--- config.mk ---
export PLATFORM = ihp-sg13g2
export DESIGN_NAME = sysram_port_arb
export DESIGN_NICKNAME = d
export VERILOG_FILES = /design/src/rtl/sysram_port_arb.sv
export SDC_FILE = /design/constraint.sdc
export NUM_CORES = 1
export LEC_CHECK = 0
export BUFFER_PORTS_ARGS = -buffer_cell sg13g2_buf_2
export CORE_ASPECT_RATIO = 1.75
export CORE_MARGIN = 24
export CORE_UTILIZATION = 52
export DETAILED_ROUTE_END_ITERATION = 12
export GPL_TIMING_DRIVEN = 0
export PLACE_DENSITY_LB_ADDON = 0.3
export SYNTH_ARGS = -nofsm -noshare
export SYNTH_HDL_FRONTEND = slang
export SYNTH_SLANG_ARGS = --single-unit
--- constraint.sdc ---
create_clock -name I_clk -period 4.75 [get_ports I_clk]
set_input_delay 0.95 -clock I_clk [delete_from_list [all_inputs] [get_ports I_clk]]
set_output_delay 0.95 -clock I_clk [all_outputs]
set_load 0.01 [all_outputs]
--- src/rtl/sysram_port_arb.sv ---
// Shares one RAM port between PCIe writes, UART writes and a C2H burst reader; `SYSRAM_ARB_RR_EN selects round-robin, else fixed P2>P0>P1.
// Grant->RAM strobe 1 cycle, grant->O_rd_vld RAM_LAT+2 cycles; writers stall via rdy, bursts pause on I_rd_ready, readback never stalls.
module sysram_port_arb #(
  parameter int ADDR_W  = 16,
  parameter int RAM_LAT = 2
) (
  input  logic              I_clk,
  input  logic              I_rst,
  input  logic              I_pxie_wr_vld,
  output logic              O_pxie_wr_rdy,
  input  logic [ADDR_W-1:0] I_pxie_wr_addr,
  input  logic [31:0]       I_pxie_wr_data,
  input  logic              I_uart_wr_vld,
  output logic              O_uart_wr_rdy,
  input  logic [ADDR_W-1:0] I_uart_wr_addr,
  input  logic [31:0]       I_uart_wr_data,
  input  logic              I_rd_start,
  input  logic [ADDR_W-1:0] I_rd_addr,
  input  logic [15:0]       I_rd_len,
  input  logic              I_rd_ready,
  output logic              O_rd_busy,
  output logic              O_rd_vld,
  output logic [31:0]       O_rd_data,
  output logic              O_rd_last,
  output logic              O_rd_done,
  output logic              O_ram_en,
  output logic              O_ram_we,
  output logic [ADDR_W-1:0] O_ram_addr,
  output logic [31:0]       O_ram_wdata,
  input  logic [31:0]       I_ram_rdata
);

  typedef enum logic [1:0] {RD_IDLE, RD_RUN, RD_DRAIN} rd_state_e;

  localparam logic [ADDR_W-1:0] ADDR_ONE = {{(ADDR_W-1){1'b0}}, 1'b1};

  rd_state_e         state_q, state_d;
  logic [15:0]       remain_q, remain_d;
  logic [ADDR_W-1:0] beat_addr_q, beat_addr_d;
  logic              done_q, done_d;

  logic              rd_req;
  logic [2:0]        req, gnt;

  logic              ram_en_q, ram_we_q;
  logic [ADDR_W-1:0] ram_addr_q;
  logic [31:0]       ram_wdata_q;
  logic              issue_vld_q, issue_last_q;
  logic [RAM_LAT-1:0] pipe_vld_q, pipe_last_q;
  logic              rd_vld_q, rd_last_q;
  logic [31:0]       rd_data_q;

  assign rd_req = (state_q == RD_RUN) && (remain_q != 16'd0) && I_rd_ready;
  assign req    = {rd_req, I_uart_wr_vld, I_pxie_wr_vld} & {3{~I_rst}};

`ifdef SYSRAM_ARB_RR_EN
  logic [1:0] ptr_q, ptr_d;

  always_comb begin
    gnt   = 3'b000;
    ptr_d = ptr_q;
    case (ptr_q)
      2'd1: begin
        if (req[1])      gnt = 3'b010;
        else if (req[2]) gnt = 3'b100;
        else if (req[0]) gnt = 3'b001;
      end
      2'd2: begin
        if (req[2])      gnt = 3'b100;
        else if (req[0]) gnt = 3'b001;
        else if (req[1]) gnt = 3'b010;
      end
      default: begin
        if (req[0])      gnt = 3'b001;
        else if (req[1]) gnt = 3'b010;
        else if (req[2]) gnt = 3'b100;
      end
    endcase
    // Pointer moves to the requester after the one just served.
    if (gnt[0])      ptr_d = 2'd1;
    else if (gnt[1]) ptr_d = 2'd2;
    else if (gnt[2]) ptr_d = 2'd0;
  end

  always_ff @(posedge I_clk or posedge I_rst) begin
    if (I_rst) ptr_q <= 2'd0;
    else       ptr_q <= ptr_d;
  end
`else
  always_comb begin
    gnt = 3'b000;
    if (req[2])      gnt = 3'b100;
    else if (req[0]) gnt = 3'b001;
    else if (req[1]) gnt = 3'b010;
  end
`endif

  assign O_pxie_wr_rdy = gnt[0];
  assign O_uart_wr_rdy = gnt[1];

  always_comb begin
    state_d     = state_q;
    remain_d    = remain_q;
    beat_addr_d = beat_addr_q;
    done_d      = 1'b0;
    case (state_q)
      RD_IDLE: begin
        if (I_rd_start) begin
          if (I_rd_len == 16'd0) begin
            done_d = 1'b1;
          end else begin
            state_d     = RD_RUN;
            remain_d    = I_rd_len;
            beat_addr_d = I_rd_addr;
          end
        end
      end
      RD_RUN: begin
        if (gnt[2]) begin
          remain_d    = remain_q - 16'd1;
          beat_addr_d = beat_addr_q + ADDR_ONE;
          if (remain_q == 16'd1) state_d = RD_DRAIN;
        end
      end
      RD_DRAIN: begin
        if (rd_vld_q && rd_last_q) begin
          state_d = RD_IDLE;
          done_d  = 1'b1;
        end
      end
      default: state_d = RD_IDLE;
    endcase
  end

  always_ff @(posedge I_clk or posedge I_rst) begin
    if (I_rst) begin
      state_q     <= RD_IDLE;
      remain_q    <= 16'd0;
      beat_addr_q <= '0;
      done_q      <= 1'b0;
    end else begin
      state_q     <= state_d;
      remain_q    <= remain_d;
      beat_addr_q <= beat_addr_d;
      done_q      <= done_d;
    end
  end

  always_ff @(posedge I_clk or posedge I_rst) begin
    if (I_rst) begin
      ram_en_q     <= 1'b0;
      ram_we_q     <= 1'b0;
      ram_addr_q   <= '0;
      ram_wdata_q  <= 32'd0;
      issue_vld_q  <= 1'b0;
      issue_last_q <= 1'b0;
    end else begin
      ram_en_q     <= |gnt;
      ram_we_q     <= gnt[0] | gnt[1];
      issue_vld_q  <= gnt[2];
      issue_last_q <= gnt[2] && (remain_q == 16'd1);
      if (gnt[0]) begin
        ram_addr_q  <= I_pxie_wr_addr;
        ram_wdata_q <= I_pxie_wr_data;
      end else if (gnt[1]) begin
        ram_addr_q  <= I_uart_wr_addr;
        ram_wdata_q <= I_uart_wr_data;
      end else if (gnt[2]) begin
        ram_addr_q  <= beat_addr_q;
        ram_wdata_q <= 32'd0;
      end
    end
  end

  // Delay line matching the RAM latency; the tail stage marks the cycle I_ram_rdata is valid.
  always_ff @(posedge I_clk or posedge I_rst) begin
    if (I_rst) begin
      pipe_vld_q  <= '0;
      pipe_last_q <= '0;
      rd_vld_q    <= 1'b0;
      rd_last_q   <= 1'b0;
      rd_data_q   <= 32'd0;
    end else begin
      pipe_vld_q[0]  <= issue_vld_q;
      pipe_last_q[0] <= issue_last_q;
      for (int i = 1; i < RAM_LAT; i++) begin
        pipe_vld_q[i]  <= pipe_vld_q[i-1];
        pipe_last_q[i] <= pipe_last_q[i-1];
      end
      rd_vld_q  <= pipe_vld_q[RAM_LAT-1];
      rd_last_q <= pipe_vld_q[RAM_LAT-1] & pipe_last_q[RAM_LAT-1];
      if (pipe_vld_q[RAM_LAT-1]) rd_data_q <= I_ram_rdata;
    end
  end

  assign O_rd_busy   = (state_q != RD_IDLE);
  assign O_rd_vld    = rd_vld_q;
  assign O_rd_data   = rd_data_q;
  assign O_rd_last   = rd_last_q;
  assign O_rd_done   = done_q;
  assign O_ram_en    = ram_en_q;
  assign O_ram_we    = ram_we_q;
  assign O_ram_addr  = ram_addr_q;
  assign O_ram_wdata = ram_wdata_q;

endmodule

--- ihp-sg13g2_excerpts/config.mk ---
# From ihp-sg13g2/config.mk (excerpt)
# The design's config.mk overrides what is set with ?=.
export DONT_USE_CELLS += \
sg13g2_lgcp_1 \
sg13g2_sighold \
sg13g2_slgcp_1 \
sg13g2_dfrbp_2
export IO_PLACER_V ?= Metal2
export IO_PLACER_H ?= Metal3
export MIN_ROUTING_LAYER    ?= Metal2
export MAX_ROUTING_LAYER    ?= Metal5
--- ihp-sg13g2_excerpts/tech.lef ---
# From ihp-sg13g2/lef/sg13g2_tech.lef (excerpt)
LAYER Metal1
  TYPE ROUTING ;
  DIRECTION HORIZONTAL ;
  PITCH 0.42 ;
  WIDTH 0.16 ;
END Metal1
LAYER Metal2
  TYPE ROUTING ;
  DIRECTION VERTICAL ;
  PITCH 0.48 ;
  WIDTH 0.20 ;
END Metal2
LAYER Metal3
  TYPE ROUTING ;
  DIRECTION HORIZONTAL ;
  PITCH 0.42 ;
  WIDTH 0.20 ;
END Metal3
LAYER Metal4
  TYPE ROUTING ;
  DIRECTION VERTICAL ;
  PITCH 0.48 ;
  WIDTH 0.20 ;
END Metal4
LAYER Metal5
  TYPE ROUTING ;
  DIRECTION HORIZONTAL ;
  PITCH 0.42 ;
  WIDTH 0.20 ;
END Metal5
# From ihp-sg13g2/lef/sg13g2_stdcell.lef (excerpt)
SITE CoreSite
  CLASS CORE ;
  SIZE 0.48 BY 3.78 ;
END CoreSite
--- ihp-sg13g2_excerpts/setRC.tcl ---
# From ihp-sg13g2/setRC.tcl (excerpt)
# Resistance in kohm and capacitance in pF, per um of wire. Final timing uses extracted values instead.
set_layer_rc -layer Metal2 -resistance 2.53519E-03 -capacitance 1.69121E-04
set_layer_rc -layer Metal3 -resistance 1.54329E-03 -capacitance 1.82832E-04
set_layer_rc -layer Metal4 -resistance 6.31424E-04 -capacitance 1.66454E-04
set_layer_rc -layer Metal5 -resistance 6.84051E-04 -capacitance 8.57431E-05
set_wire_rc -signal -resistance 2.07259E-03 -capacitance 1.73072E-04
set_wire_rc -clock -resistance 2.48603E-03 -capacitance 1.44812E-04
--- ihp-sg13g2_excerpts/cells.lib ---
/* Excerpt of the cell library that the flow read, with its values unchanged. Cells: for some kinds
   of gate, the type with the most instances after synthesis of the first run. It also covers part
   of the worst setup path after synthesis of the first run. Some of that path's arcs have their
   delay table, in full. Of an arc's conditions, only those that set its delay on the path are kept.
   Everything else is left out. */
/* ihp-sg13g2/lib/sg13g2_stdcell_typ_1p20V_25C.lib */
library (sg13g2_stdcell_typ_1p20V_25C) {
  delay_model : table_lookup;
  capacitive_load_unit (1,pf);
  leakage_power_unit : "1pW";
  time_unit : "1ns";
  voltage_unit : "1V";
  nom_temperature : 25;
  nom_voltage : 1.2;
  operating_conditions (sg13g2_stdcell_typ_1p20V_25C) {
    process : 1;
    temperature : 25;
    voltage : 1.2;
  }
  lu_table_template (TIMING_DELAY_7x7ds1) {
    variable_1 : input_net_transition;
    variable_2 : total_output_net_capacitance;
  }
  cell (sg13g2_a22oi_1) {
    area : 10.8486;
    pin (Y) {
      direction : "output";
      function : "!((A1*A2)+(B1*B2))";
      timing () {
        related_pin : "B2";
        timing_sense : negative_unate;
        timing_type : combinational;
        when : "(A1 * !A2)";
        cell_fall (TIMING_DELAY_7x7ds1) {
          index_1 ("0.0186, 0.0966, 0.174, 0.3294, 0.6408, 1.263, 2.5074");
          index_2 ("0.001, 0.0234, 0.039, 0.0648, 0.108, 0.18, 0.3");
          values ( \
            "0.0346027, 0.128508, 0.192537, 0.297978, 0.474808, 0.768829, 1.25867", \
            "0.0598503, 0.170419, 0.23514, 0.340913, 0.517417, 0.811947, 1.30177", \
            "0.0741788, 0.206527, 0.275347, 0.382694, 0.559502, 0.853616, 1.34394", \
            "0.0935818, 0.263053, 0.343488, 0.461037, 0.642365, 0.936887, 1.42612", \
            "0.1207, 0.346919, 0.449692, 0.590871, 0.795374, 1.10384, 1.59528", \
            "0.156251, 0.466003, 0.601299, 0.786018, 1.0386, 1.39681, 1.92503", \
            "0.202641, 0.623543, 0.812434, 1.06019, 1.39482, 1.84742, 2.47895" \
          );
        }
      }
    }
    pin (A1) {
      direction : "input";
      capacitance : 0.00310361;
      rise_capacitance : 0.00308057;
      fall_capacitance : 0.00312665;
    }
    pin (A2) {
      direction : "input";
      capacitance : 0.00309569;
      rise_capacitance : 0.00314706;
      fall_capacitance : 0.00304433;
    }
    pin (B1) {
      direction : "input";
      capacitance : 0.00303787;
      rise_capacitance : 0.00317505;
      fall_capacitance : 0.0029007;
    }
    pin (B2) {
      direction : "input";
      capacitance : 0.00301539;
      rise_capacitance : 0.00307879;
      fall_capacitance : 0.002952;
    }
  }
  cell (sg13g2_buf_1) {
    area : 7.2576;
    pin (X) {
      direction : "output";
      function : "A";
      timing () {
        related_pin : "A";
        timing_sense : positive_unate;
        timing_type : combinational;
        cell_fall (TIMING_DELAY_7x7ds1) {
          index_1 ("0.0186, 0.0966, 0.174, 0.3294, 0.6408, 1.263, 2.5074");
          index_2 ("0.001, 0.0234, 0.039, 0.0648, 0.108, 0.18, 0.3");
          values ( \
            "0.0526983, 0.107891, 0.142774, 0.200168, 0.296146, 0.455843, 0.722237", \
            "0.0854813, 0.142136, 0.177085, 0.234525, 0.330515, 0.491617, 0.756459", \
            "0.105421, 0.163464, 0.198522, 0.256115, 0.352066, 0.511884, 0.778005", \
            "0.132725, 0.194589, 0.229552, 0.287209, 0.383192, 0.54323, 0.809102", \
            "0.16867, 0.237272, 0.27227, 0.32979, 0.425438, 0.585066, 0.851331", \
            "0.212305, 0.292907, 0.329177, 0.387075, 0.482603, 0.641712, 0.908017", \
            "0.262584, 0.362418, 0.402889, 0.463657, 0.559591, 0.719389, 0.985341" \
          );
        }
      }
    }
    pin (A) {
      direction : "input";
      capacitance : 0.00226339;
      rise_capacitance : 0.00229273;
      fall_capacitance : 0.00223405;
    }
  }
  cell (sg13g2_dfrbpq_1) {
    area : 48.9888;
    cell_leakage_power : 510.516;
    pin (Q) {
      direction : "output";
      function : "IQ";
    }
    pin (CLK) {
      direction : "input";
      capacitance : 0.00276968;
      rise_capacitance : 0.00296935;
      fall_capacitance : 0.00253673;
    }
    pin (D) {
      direction : "input";
      capacitance : 0.00141962;
      rise_capacitance : 0.00140953;
      fall_capacitance : 0.00142972;
    }
    pin (RESET_B) {
      direction : "input";
      capacitance : 0.00508666;
      rise_capacitance : 0.00509659;
      fall_capacitance : 0.00507838;
    }
    ff (IQ,IQN) {
      clear : "RESET_B'";
      clocked_on : "CLK";
      next_state : "D";
    }
  }
  cell (sg13g2_inv_1) {
    area : 5.4432;
    pin (Y) {
      direction : "output";
      function : "!(A)";
      timing () {
        related_pin : "A";
        timing_sense : negative_unate;
        timing_type : combinational;
        cell_rise (TIMING_DELAY_7x7ds1) {
          index_1 ("0.0186, 0.0966, 0.174, 0.3294, 0.6408, 1.263, 2.5074");
          index_2 ("0.001, 0.0234, 0.039, 0.0648, 0.108, 0.18, 0.3");
          values ( \
            "0.0205647, 0.0848969, 0.128137, 0.199515, 0.318905, 0.518173, 0.849492", \
            "0.0398334, 0.127379, 0.172342, 0.243951, 0.363448, 0.563548, 0.894211", \
            "0.0494593, 0.16103, 0.211237, 0.285953, 0.405855, 0.604919, 0.93662", \
            "0.06145, 0.213087, 0.276414, 0.363301, 0.491278, 0.693125, 1.02497", \
            "0.0755205, 0.288689, 0.374069, 0.487653, 0.64212, 0.86334, 1.20383", \
            "0.0904964, 0.386189, 0.508826, 0.663145, 0.869187, 1.1435, 1.52963", \
            "0.103076, 0.507299, 0.680755, 0.904929, 1.19043, 1.56201, 2.05537" \
          );
        }
      }
    }
    pin (A) {
      direction : "input";
      capacitance : 0.00286745;
      rise_capacitance : 0.0029192;
      fall_capacitance : 0.00281571;
    }
  }
  cell (sg13g2_mux2_1) {
    area : 18.144;
    cell_leakage_power : 246.339;
    pin (X) {
      direction : "output";
      function : "(!S*A0)+(S*A1)";
    }
    pin (A0) {
      direction : "input";
      capacitance : 0.00278055;
      rise_capacitance : 0.00282301;
      fall_capacitance : 0.00273808;
    }
    pin (A1) {
      direction : "input";
      capacitance : 0.00288461;
      rise_capacitance : 0.0029269;
      fall_capacitance : 0.00284232;
    }
    pin (S) {
      direction : "input";
      capacitance : 0.00505031;
      rise_capacitance : 0.00509659;
      fall_capacitance : 0.00500403;
    }
  }
  cell (sg13g2_nand3_1) {
    area : 9.072;
    cell_leakage_power : 87.1848;
    pin (Y) {
      direction : "output";
      function : "!(A*B*C)";
    }
    pin (A) {
      direction : "input";
      capacitance : 0.00287977;
      rise_capacitance : 0.00291574;
      fall_capacitance : 0.0028438;
    }
    pin (B) {
      direction : "input";
      capacitance : 0.00300949;
      rise_capacitance : 0.00311491;
      fall_capacitance : 0.00290407;
    }
    pin (C) {
      direction : "input";
      capacitance : 0.00297917;
      rise_capacitance : 0.00310025;
      fall_capacitance : 0.00285809;
    }
  }
  cell (sg13g2_o21ai_1) {
    area : 9.072;
    cell_leakage_power : 126.64;
    pin (Y) {
      direction : "output";
      function : "!((A1+A2)*B1)";
    }
    pin (A1) {
      direction : "input";
      capacitance : 0.00337155;
      rise_capacitance : 0.00346418;
      fall_capacitance : 0.00327892;
    }
    pin (A2) {
      direction : "input";
      capacitance : 0.0033406;
      rise_capacitance : 0.00352754;
      fall_capacitance : 0.00315366;
    }
    pin (B1) {
      direction : "input";
      capacitance : 0.00320963;
      rise_capacitance : 0.00329962;
      fall_capacitance : 0.00311964;
    }
  }
}
The excerpt's cells in the synthesized netlist of the first run
{ "synth_cell_usage": {"columns": ["lib_cell", "n", "area_um2"], "rows": [
  ["nand3_1", 140, 1270.1],
  ["dfrbpq_1", 125, 6123.6],
  ["o21ai_1", 91, 825.6],
  ["mux2_1", 47, 852.8],
  ["buf_1", 41, 297.6],
  ["inv_1", 40, 217.7],
  ["a22oi_1", 39, 423.1],
  ["other types (22)", 180, 1874.3],
  ["total", 703, 11884.7]
]} }

Slew, load and delay along the worst setup path after synthesis of the first run
OpenSTA, ideal clock, no wires.
{ "synth_path_start": {"kind": "input-to-reg", "input_arrival_ns": 0.9500} }
{ "synth_arcs": {"columns": ["lib_cell", "arc", "edge_in_out", "in_slew_ns", "fanout", "load_pF", "arc_delay_ns"], "rows": [
  ["buf_1", "A -> X", "fall -> fall", 0.0000, 6, 0.0172, 0.0847],
  ["inv_1", "A -> Y", "fall -> rise", 0.0616, 6, 0.0174, 0.0876],
  ["buf_1", "A -> X", "rise -> rise", 0.0834, 134, 0.6648, 1.9276],
  ["a22oi_1", "B2 -> Y", "rise -> fall", 2.6930, 1, 0.0014, 0.2180]
]} }
{ "synth_path_end": {"arrival_ns": 3.2678, "required_time_ns": 4.5206, "path_slack_ns": 1.2528} }

==> reports/results.ini, run 1 <==
[synthesis]
seq_area_frac_synth_pct=51.5
syn_area_per_cell_um2=16.9
syn_inst=703
syn_nets=869
post_synth_instance_area_um2=11900
ys_warn_count=1
synth-seq-cells=125
synth_cell_types=29

[sta]
post-route-period-util_pct=73.3
fin_setup_tns_ns=0
max_slew_margin_pct=84.8
worst_pin_slew_ns=0.381
drv_fanout=1
skew_ns=0.0148
rsz0062_at_grt=false
holdWs_ns=0.189
hold_violations=0
fmax_mhz=287
slew_viol_final=0
finalSetupViolCount=0
finalCriticalPeriod_ns=3.48

[finish]
drive_gt1_share_pct=30.8
final_common_cell=buf_2
final_cell_mix=buf_2, nand3_1, dfrbpq_1
diodes=0
final_util_pct=72.1
nets=1242
syn2layout_area_growth_pct=36.3
layoutNonFillerInstCount=1077

[route]
routed_wl_mm=37.4
vias=7194
drt-pass1-iter-count=7
vias_per_cell=6.68
wire_per_inst_um=34.7
drt_iter0_drc=572
ant_nets=0
drcViolationCount=0

[global_route]
grt_max_degree=17
grt_first_pass_wirelength_mm=54.4
first_global_vias=6945
grt_usage_pct=12.4
antenna_found_initial=0
grt_overflow=0

[worst_setup_path]
r2r_start=remain_q[0]
crit_end=O_pxie_wr_rdy
worstPathRequired_ns=3.80
reg2reg_to=O_ram_wdata[6]
ff2ff_setup_slack_ns=2.47
crit_path_end_kind=output pin
worst_r2r_path_depth=12
worst-path-max-fanout=8
startpoint=remain_q[0]
path_class=reg2out
crit_arrival_ns=2.53
critPathLaunchType=flop

[status]
outcome=finished, violations left
violations=max-fanout violations

[clock_network]
cts.hold.buffers_added=0
clock-sinks=125
cts_setup_buffers=0
clock_latency_ns=0.37
root_buffer=buf_8
cts_max_level=5
path_clk_slew_ns=0.02
cts_tree=built
ctsResizeCount=0
cts_buffers=49
cts_buffer_depth=3

[die]
start_util_pct=52.9
coreArea_um2=22500
well_tap_count=0
placementRows=52
die_height_um=248
die_x_um=162
die_area_um2=40200
pin_count=254

[worst_hold_path]
worstHoldPathType=reg2reg
hold_start=pipe_vld_q[0]

[placement]
dpl.cell_count=1025
place_congestion=0.634
io_buffers=251
dpl.hpwl_mm=29.3

[job]
drv_cap=0

[power]
ir_worst_vdd_mv=3.51
power_density_nw_per_um2=262
total_power_mw=4.24
leakagePower_nw=522

## worst min-delay path by stage
stage | endpoint | slack, ns | depth (start not counted)
floorplan | pipe_last_q[0] | 0.18 | 0
global placement | pipe_last_q[0] | 0.19 | 0
detailed placement | pipe_last_q[1] | 0.18 | 0
CTS | pipe_vld_q[1] | 0.18 | 0
global route | pipe_vld_q[0] | 0.19 | 0
finish | pipe_vld_q[1] | 0.19 | 0
## synthesized netlist by cell type
library cell	count	area (um2)
a21oi_2	2	29.0
nand2_1	27	196
nor4_1	11	120
nor4_2	2	43.5
buf_8	5	118
buf_2	13	118
or2_1	8	72.6
nor3_1	7	63.5
mux2_1	47	853
o21ai_1	91	826
inv_1	40	218
and3_1	4	50.8
nor2b_1	4	36.3
nor2_1	8	58.1
a221oi_1	4	58.1
or4_1	3	43.5
or3_1	1	12.7
dfrbpq_1	125	6120
nand4_1	9	98.0
nand2b_1	22	200
a22oi_1	39	423
a21oi_1	17	154
buf_4	10	145
nand3_1	140	1270
a21o_1	7	88.9
and4_1	3	43.5
and2_1	11	99.8
buf_1	41	298
nand3b_1	2	25.4
## metal layers
metal	track usage (%)	share of wire (%)	wire (um)
Metal3	19.9	47	17600
Metal5	0	0.096	36
Metal4	0.547	7.3	2720
Metal2	30.1	46	17100
## registers in the layout (all words and copies together) (netlist names), 2 cells and up
register	flops
remain_q	16
O_ram_wdata	32
pipe_last_q	2
pipe_vld_q	2
O_ram_addr	16
O_rd_data	32
beat_addr_q	16
state_q	2
## logic make-up (layout without fill, tap and decap cells)
family | count (synthesis) | after routing | share of synthesized area (%)
AND/OR/NAND/NOR | 262 | 262 | 20.5
buffers and inverters | 109 | 483 | 7.54
AO/OA/AOI/OAI | 160 | 160 | 13.3
multiplexers | 47 | 47 | 7.18
flip-flops | 125 | 125 | 51.5
## power by group
group | internal (mW) | switching (mW) | total [mW]
Sequential | 1.81 | 0.136 | 1.94
Combinational | 0.395 | 0.484 | 0.879
Clock | 0.999 | 0.418 | 1.42
Total | 3.20 | 1.04 | 4.24
## worst max-delay path, stage by stage, from the launching register on
cell and delay, ns:
dfrbpq_1 0.18, buf_8 0.09, nor4_2 0.25, nand4_1 0.23, buf_4 0.14, buf_1 0.17
a21oi_2 0.16, buf_8 0.12, buf_1 0.20, buf_4 0.17, buf_1 0.22, and2_1 0.14
buf_2 0.09
## layout make-up
class,instances,area (um2)
Buffer,69,679
Clock buffer,49,1500
Timing Repair Buffer,322,2790
Inverter,40,218
Fill cell,1022,6260
Clock inverter,3,16.3
Multi-Input combinational cell,469,4870
Sequential cell,125,6120
## metrics by stage
step	cell area [um2]	worst slack, ns
3_3_place_gp	14200	0.195
4_1_cts	16200	1.30
6_report	16200	1.27
3_5_place_dp	14700	1.57
2_1_floorplan	11900	1.11
5_1_grt	16200	1.03
Note: power is estimated with default switching activity, not from simulation.
==> inputs of run 2 (changes only) <==
- clock period: 4.75 -> 3.3 ns (I/O delays scaled with it)
==> run 2 against run 1 <==
The flow still finishes with violations (max-fanout violations). Sequential share of layout area is 0.063 points lower. Clock power is 44% higher. Total power is 44% higher. Die area stayed put. Worst hold slack hardly changed. Highest routed layer unchanged. Largest cell class unchanged. Cell area is 0.17% higher. Global-route usage is 0.11 points higher. Critical endpoint unchanged.
==> reports/results.ini, run 2 (synthesized netlist as in run 1, its figures left out) <==
[status]
outcome=finished, violations left
violations=max-fanout violations

[worst_setup_path]
ff2ff_setup_slack_ns=1.07  ; -1.40 ns
cpMaxStageDelayCell=nor4_1
crit_arrival_ns=2.51  ; -0.02 ns
crit_path_end_kind=output pin
cpLargestDelayFamily=buffers and inverters
reg2reg_to=O_ram_wdata[5]
critPathBufInv=7  ; -1
worstPathRequired_ns=2.64  ; -1.16 ns
r2r_start=remain_q[9]
critPathLaunchType=flop
path_class=reg2out
worst_r2r_path_depth=11  ; -1
path_cells=nor4_1, nand4_1, buf_4, buf_1, a21oi_2, buf_8, buf_1, buf_4, buf_1, and2_1, buf_2
cpMostUsedCell=buf_1
worst-path-max-fanout=8  ; unchanged
slowest_delay_ns=0.29  ; +0.04 ns

[power]
p_seq_share_pct=45.9  ; about the same
p_switching_mw=1.49  ; +44%
power_density_nw_per_um2=376  ; +44%
leakagePower_nw=519  ; -0.61%
internal-power_mw=4.61  ; +44%
p_comb_share_pct=20.8  ; about the same
switching_share_pct=24.4  ; -0.031 points
power_frac_clock_pct=33.4  ; about the same
ir_worst_vdd_mv=5.55  ; +58%

[die]
placementRows=52  ; unchanged
die_area_um2=40200  ; unchanged
well_tap_count=0  ; unchanged
die_x_um=162  ; unchanged
coreArea_um2=22500  ; unchanged
die_height_um=248  ; unchanged
pin_count=254  ; unchanged
start_util_pct=52.9  ; unchanged

[global_route]
antenna_found_initial=0  ; unchanged
first_global_vias=7014  ; +0.99%
grt_max_degree=17  ; unchanged
grt_usage_pct=12.5  ; +0.11 points
grt_first_pass_wirelength_mm=54.8  ; +0.77%
grt_overflow=0  ; unchanged

[route]
vias_per_cell=6.58  ; -1.4%
drt-pass1-iter-count=5  ; -2
vias=7103  ; -1.3%
routed_wl_mm=37.8  ; +1.0%
drcViolationCount=0  ; unchanged
ant_nets=0  ; unchanged
wire_per_inst_um=35.0  ; +0.85%
drt_iter0_drc=658  ; +15%

[sta]
slew_viol_final=0  ; unchanged
fin_setup_tns_ns=0  ; unchanged
holdWs_ns=0.189  ; -0.0000160 ns
worst_pin_slew_ns=0.370  ; -0.0117 ns
finalSetupViolCount=0  ; unchanged
fmax_mhz=316
skew_ns=0.0108  ; -0.00392 ns
max_slew_margin_pct=85.3  ; +0.47 points
post-route-period-util_pct=96.0
hold_violations=0  ; unchanged
finalCriticalPeriod_ns=3.17
rsz0062_at_grt=false
drv_fanout=1  ; unchanged

[finish]
final_cell_mix=buf_2, nand3_1, dfrbpq_1
nets=1244  ; +0.16%
final_common_cell=buf_2
syn2layout_area_growth_pct=36.5
drive_gt1_share_pct=31.0  ; +0.13 points
diodes=0  ; unchanged

[clock_network]
cts_tree=built
cts_buffer_depth=3  ; unchanged
root_buffer=buf_8
cts_buffers=49  ; unchanged
path_clk_slew_ns=0.02  ; about the same
cts_max_level=5  ; unchanged
clock_latency_ns=0.37  ; about the same
clock-sinks=125  ; unchanged

[placement]
place_congestion=0.638  ; +0.61%
dpl.hpwl_mm=29.3  ; about the same
io_buffers=251  ; unchanged

[worst_hold_path]
holdPathStages=0  ; unchanged
worstHoldPathType=reg2reg
hold_start=pipe_vld_q[0]
hold_end=pipe_vld_q[1]

[job]
drv_cap=0  ; unchanged

-- run 2: worst max-delay path by stage --
stage | startpoint | to | slack [ns] | depth (start not counted)
after floorplan | I_rst | O_ram_addr[0] | 1.03 | 3
after global placement | I_rst | O_rd_data[27] | 0.51 | 3
after detailed placement | remain_q[0] | O_pxie_wr_rdy | 0.55 | 12
after CTS | remain_q[0] | O_pxie_wr_rdy | 0.11 | 12
after global routing | remain_q[9] | O_pxie_wr_rdy | 0.004 | 11
final | remain_q[9] | O_pxie_wr_rdy | 0.13 | 11
-- run 2: power by group through the flow --
| stage | sequential, mW | clock [mW] | combinational (mW) |
|---|---|---|---|
| finish | 2.80 | 2.04 | 1.27 |
| global route | 2.83 | 2.11 | 1.38 |
| CTS | 2.79 | 2.03 | 1.26 |
| detailed placement | 2.80 | 0 | 1.24 |
| global placement | 2.79 | 0 | 1.17 |
| floorplan | 2.81 | 0 | 0.668 |
-- run 2: area by class of cell --
type	instances	area [um2]
Buffer	69	680
Clock buffer	49	1500
Clock inverter	3	16.3
Fill cell	1030	6230
Inverter	40	218
Multi-Input combinational cell	469	4880
Sequential cell	125	6120
Timing Repair Buffer	324	2810
-- run 2: what timing repair did --
item,4_1_cts,5_1_grt
setup buffers,0,2
gates resized for setup,0,1
setup endpoints to repair,0,1
hold endpoints to repair,0,0
hold buffers,0,0
-- run 2: metrics by stage --
step / instances / cell area, um2 / power [mW] / setup WS, ns / util (%)
floorplan: 703 / 11900 / 3.48 / 1.03 / -
global placement: 954 / 14200 / 3.97 / 0.507 / 63.1
detailed placement: 1025 / 14700 / 4.04 / 0.553 / 65.4
CTS: 1077 / 16200 / 6.08 / 0.113 / 72.1
global route: 1079 / 16200 / 6.33 / 0.00377 / 72.3
finish: 1079 / 16200 / 6.10 / 0.132 / 72.3
-- run 2: layer usage --
metal / vias up / share of wire (%) / global-route usage, % / wire length, um
Metal1: 3374 / - / - / -
Metal2: 3366 / 48 / 31.2 / 18200
Metal3: 355 / 45 / 19.2 / 17000
Metal4: 8 / 6.6 / 0.659 / 2480
Metal5: - / 0.31 / 0.106 / 116
==> inputs of run 3 (changes only) <==
- REMOVE_ABC_BUFFERS: default -> 1
==> run 3 against run 2 <==
Sequential cell count unchanged. Register-to-register slack lost 0.19 ns. Combinational power is 9% lower. Clock skew fell by 0.0039 ns. Worst setup slack improved by 0.16 ns. Maximum frequency rose by 5.5%. Clock power about the same. Non-clock buffer count down 30. Clock-buffer cell count stayed put. Largest cell class unchanged. The flow still finishes with violations (max-fanout violations). Global-route usage down 1.1 points. Utilization down 1.8 points. Critical path depth unchanged.
==> reports/results.ini, run 3 (synthesized netlist as in run 1, its figures left out) <==
[status]
outcome=finished, violations left
violations=max-fanout violations

[power]
switching_share_pct=23.7  ; -0.71 points
leakagePower_nw=531  ; +2.2%
total_power_mw=5.98  ; -2.1%
internal-power_mw=4.56  ; -1.1%
ir_worst_vdd_mv=6.74  ; +21%
power_frac_clock_pct=33.8  ; +0.4 points
power_density_nw_per_um2=378  ; +0.45%
p_switching_mw=1.42  ; -4.9%
p_seq_share_pct=47.0  ; +1.1 points
p_comb_share_pct=19.2  ; -1.6 points

[route]
drt-pass1-iter-count=5  ; unchanged
wire_per_inst_um=32.9  ; -6.2%
vias=6664  ; -6.2%
ant_nets=0  ; unchanged
routed_wl_mm=34.5  ; -8.8%
vias_per_cell=6.35  ; -3.5%
drt_iter0_drc=429  ; -35%
drcViolationCount=0  ; unchanged

[clock_network]
clock_latency_ns=0.37  ; about the same
ctsResizeCount=0  ; unchanged
clock-sinks=125  ; unchanged
cts_buffers=49  ; unchanged
cts_max_level=5  ; unchanged
cts_setup_buffers=0  ; unchanged
cts_tree=built
cts.hold.buffers_added=0  ; unchanged
cts_buffer_depth=3  ; unchanged
path_clk_slew_ns=0.02  ; about the same
root_buffer=buf_8

[global_route]
grt_first_pass_wirelength_mm=50.2  ; -8.5%
grt_overflow=0  ; unchanged
first_global_vias=6645  ; -5.3%
grt_usage_pct=11.4  ; -1.1 points
antenna_found_initial=0  ; unchanged
grt_max_degree=17  ; unchanged

[job]
drv_cap=0  ; unchanged

[sta]
post-route-period-util_pct=91.0  ; -5.0 points
finalCriticalPeriod_ns=3.00  ; -0.165 ns
finalSetupViolCount=0  ; unchanged
skew_ns=0.00689  ; -0.00395 ns
drv_fanout=1  ; unchanged
holdWs_ns=0.190  ; +0.000728 ns
slew_viol_final=0  ; unchanged
hold_violations=0  ; unchanged
rsz0062_at_grt=false
fmax_mhz=333  ; +5.5%
worst_pin_slew_ns=0.383  ; +0.0133 ns
max_slew_margin_pct=84.7  ; -0.53 points

[worst_hold_path]
hold_end=pipe_vld_q[0]
worstHoldPathType=reg2reg
hold_start=issue_vld_q
holdPathStages=0  ; unchanged

[placement]
io_buffers=253  ; +0.80%
dpl.hpwl_mm=27.3  ; -6.9%
place_congestion=0.623  ; -2.4%

[die]
die_x_um=162  ; unchanged
well_tap_count=0  ; unchanged
coreArea_um2=22500  ; unchanged
die_area_um2=40200  ; unchanged
start_util_pct=52.9  ; unchanged
pin_count=254  ; unchanged
die_height_um=248  ; unchanged
placementRows=52  ; unchanged

[worst_setup_path]
reg2reg_to=O_ram_addr[14]
ff2ff_setup_slack_ns=0.88  ; -0.19 ns
cp.depth=11  ; unchanged
worst_r2r_path_depth=11  ; unchanged
r2r_start=state_q[1]
cpMostUsedCell=buf_1
cpLargestDelayFamily=buffers and inverters
crit_arrival_ns=2.34  ; -0.17 ns
worst-path-max-fanout=8  ; unchanged
critPathLaunchType=flop
path_class=reg2out
critPathBufInv=7  ; unchanged
slowest_delay_ns=0.22  ; -0.07 ns
crit_path_end_kind=output pin
worstPathRequired_ns=2.64  ; about the same
path_cells=buf_1, nor2b_1, buf_1, buf_1, buf_1, and2_1, a21oi_2, buf_1, buf_1, and2_1, buf_2
cpMaxStageDelayCell=and2_1

[finish]
syn2layout_area_growth_pct=33.1
final_util_pct=70.5  ; -1.8 points
nets=1214  ; -2.4%
final_cell_mix=buf_2, nand3_1, dfrbpq_1
final_common_cell=buf_2
diodes=0  ; unchanged
drive_gt1_share_pct=29.2  ; -1.8 points

## run 3: changes by cell type in the layout (fill, tap and decap cells not counted), sizes merged
cell,previous run,this run
buf,442,412
## run 3: how the worst max path moves through the flow
stage                    start              end  slack [ns]
floorplan                I_rst  beat_addr_q[10]       -0.71
global placement         I_rst     remain_q[11]       -2.56
detailed placement       I_rst   beat_addr_q[0]        0.34
CTS                 state_q[1]    O_pxie_wr_rdy        0.31
global route        state_q[1]    O_pxie_wr_rdy        0.15
finish              state_q[1]    O_pxie_wr_rdy        0.30
## run 3: area by class of cell
type	count	area (um2)
clock buffers	49	1500
clock inverters	3	16.3
fillers	1082	6630
inverters	40	218
multi-input cells	469	4870
flip-flops and latches	125	6120
repair buffers	363	3090
## run 3: worst register-to-register path, stage by stage, from the launching register on
cell,delay [ns]
dfrbpq_1,0.20
buf_1,0.15
nor2b_1,0.19
buf_1,0.17
buf_1,0.19
buf_1,0.20
and2_1,0.22
and2_1,0.18
buf_1,0.22
buf_1,0.26
mux2_1,0.21
o21ai_1,0.10
## run 3: metrics by stage
step,TNS [ns],setup slack (ns),cells,area [um2]
final,0,0.297,1049,15800
after floorplan,-26.99,-0.714,634,11200
after global routing,0,0.147,1049,15800
after detailed placement,0,0.342,997,14300
after CTS,0,0.311,1049,15800
after global placement,-292.41,-2.56,887,13500
## run 3: per-layer routing
layer	routed length (um)	GRT usage, %	up-vias
Metal5	0	0	-
Metal3	15500	17.6	219
Metal2	17600	28.8	3138
Metal1	-	-	3307
Metal4	1340	0.335	0
## run 3: power by group through the flow
stage	clock (mW)	sequential (mW)	combinational, mW
2_1_floorplan	0	2.84	0.584
3_3_place_gp	0	2.84	1.06
3_5_place_dp	0	2.82	1.13
4_1_cts	2.02	2.81	1.15
5_1_grt	2.11	2.84	1.26
6_report	2.02	2.81	1.15
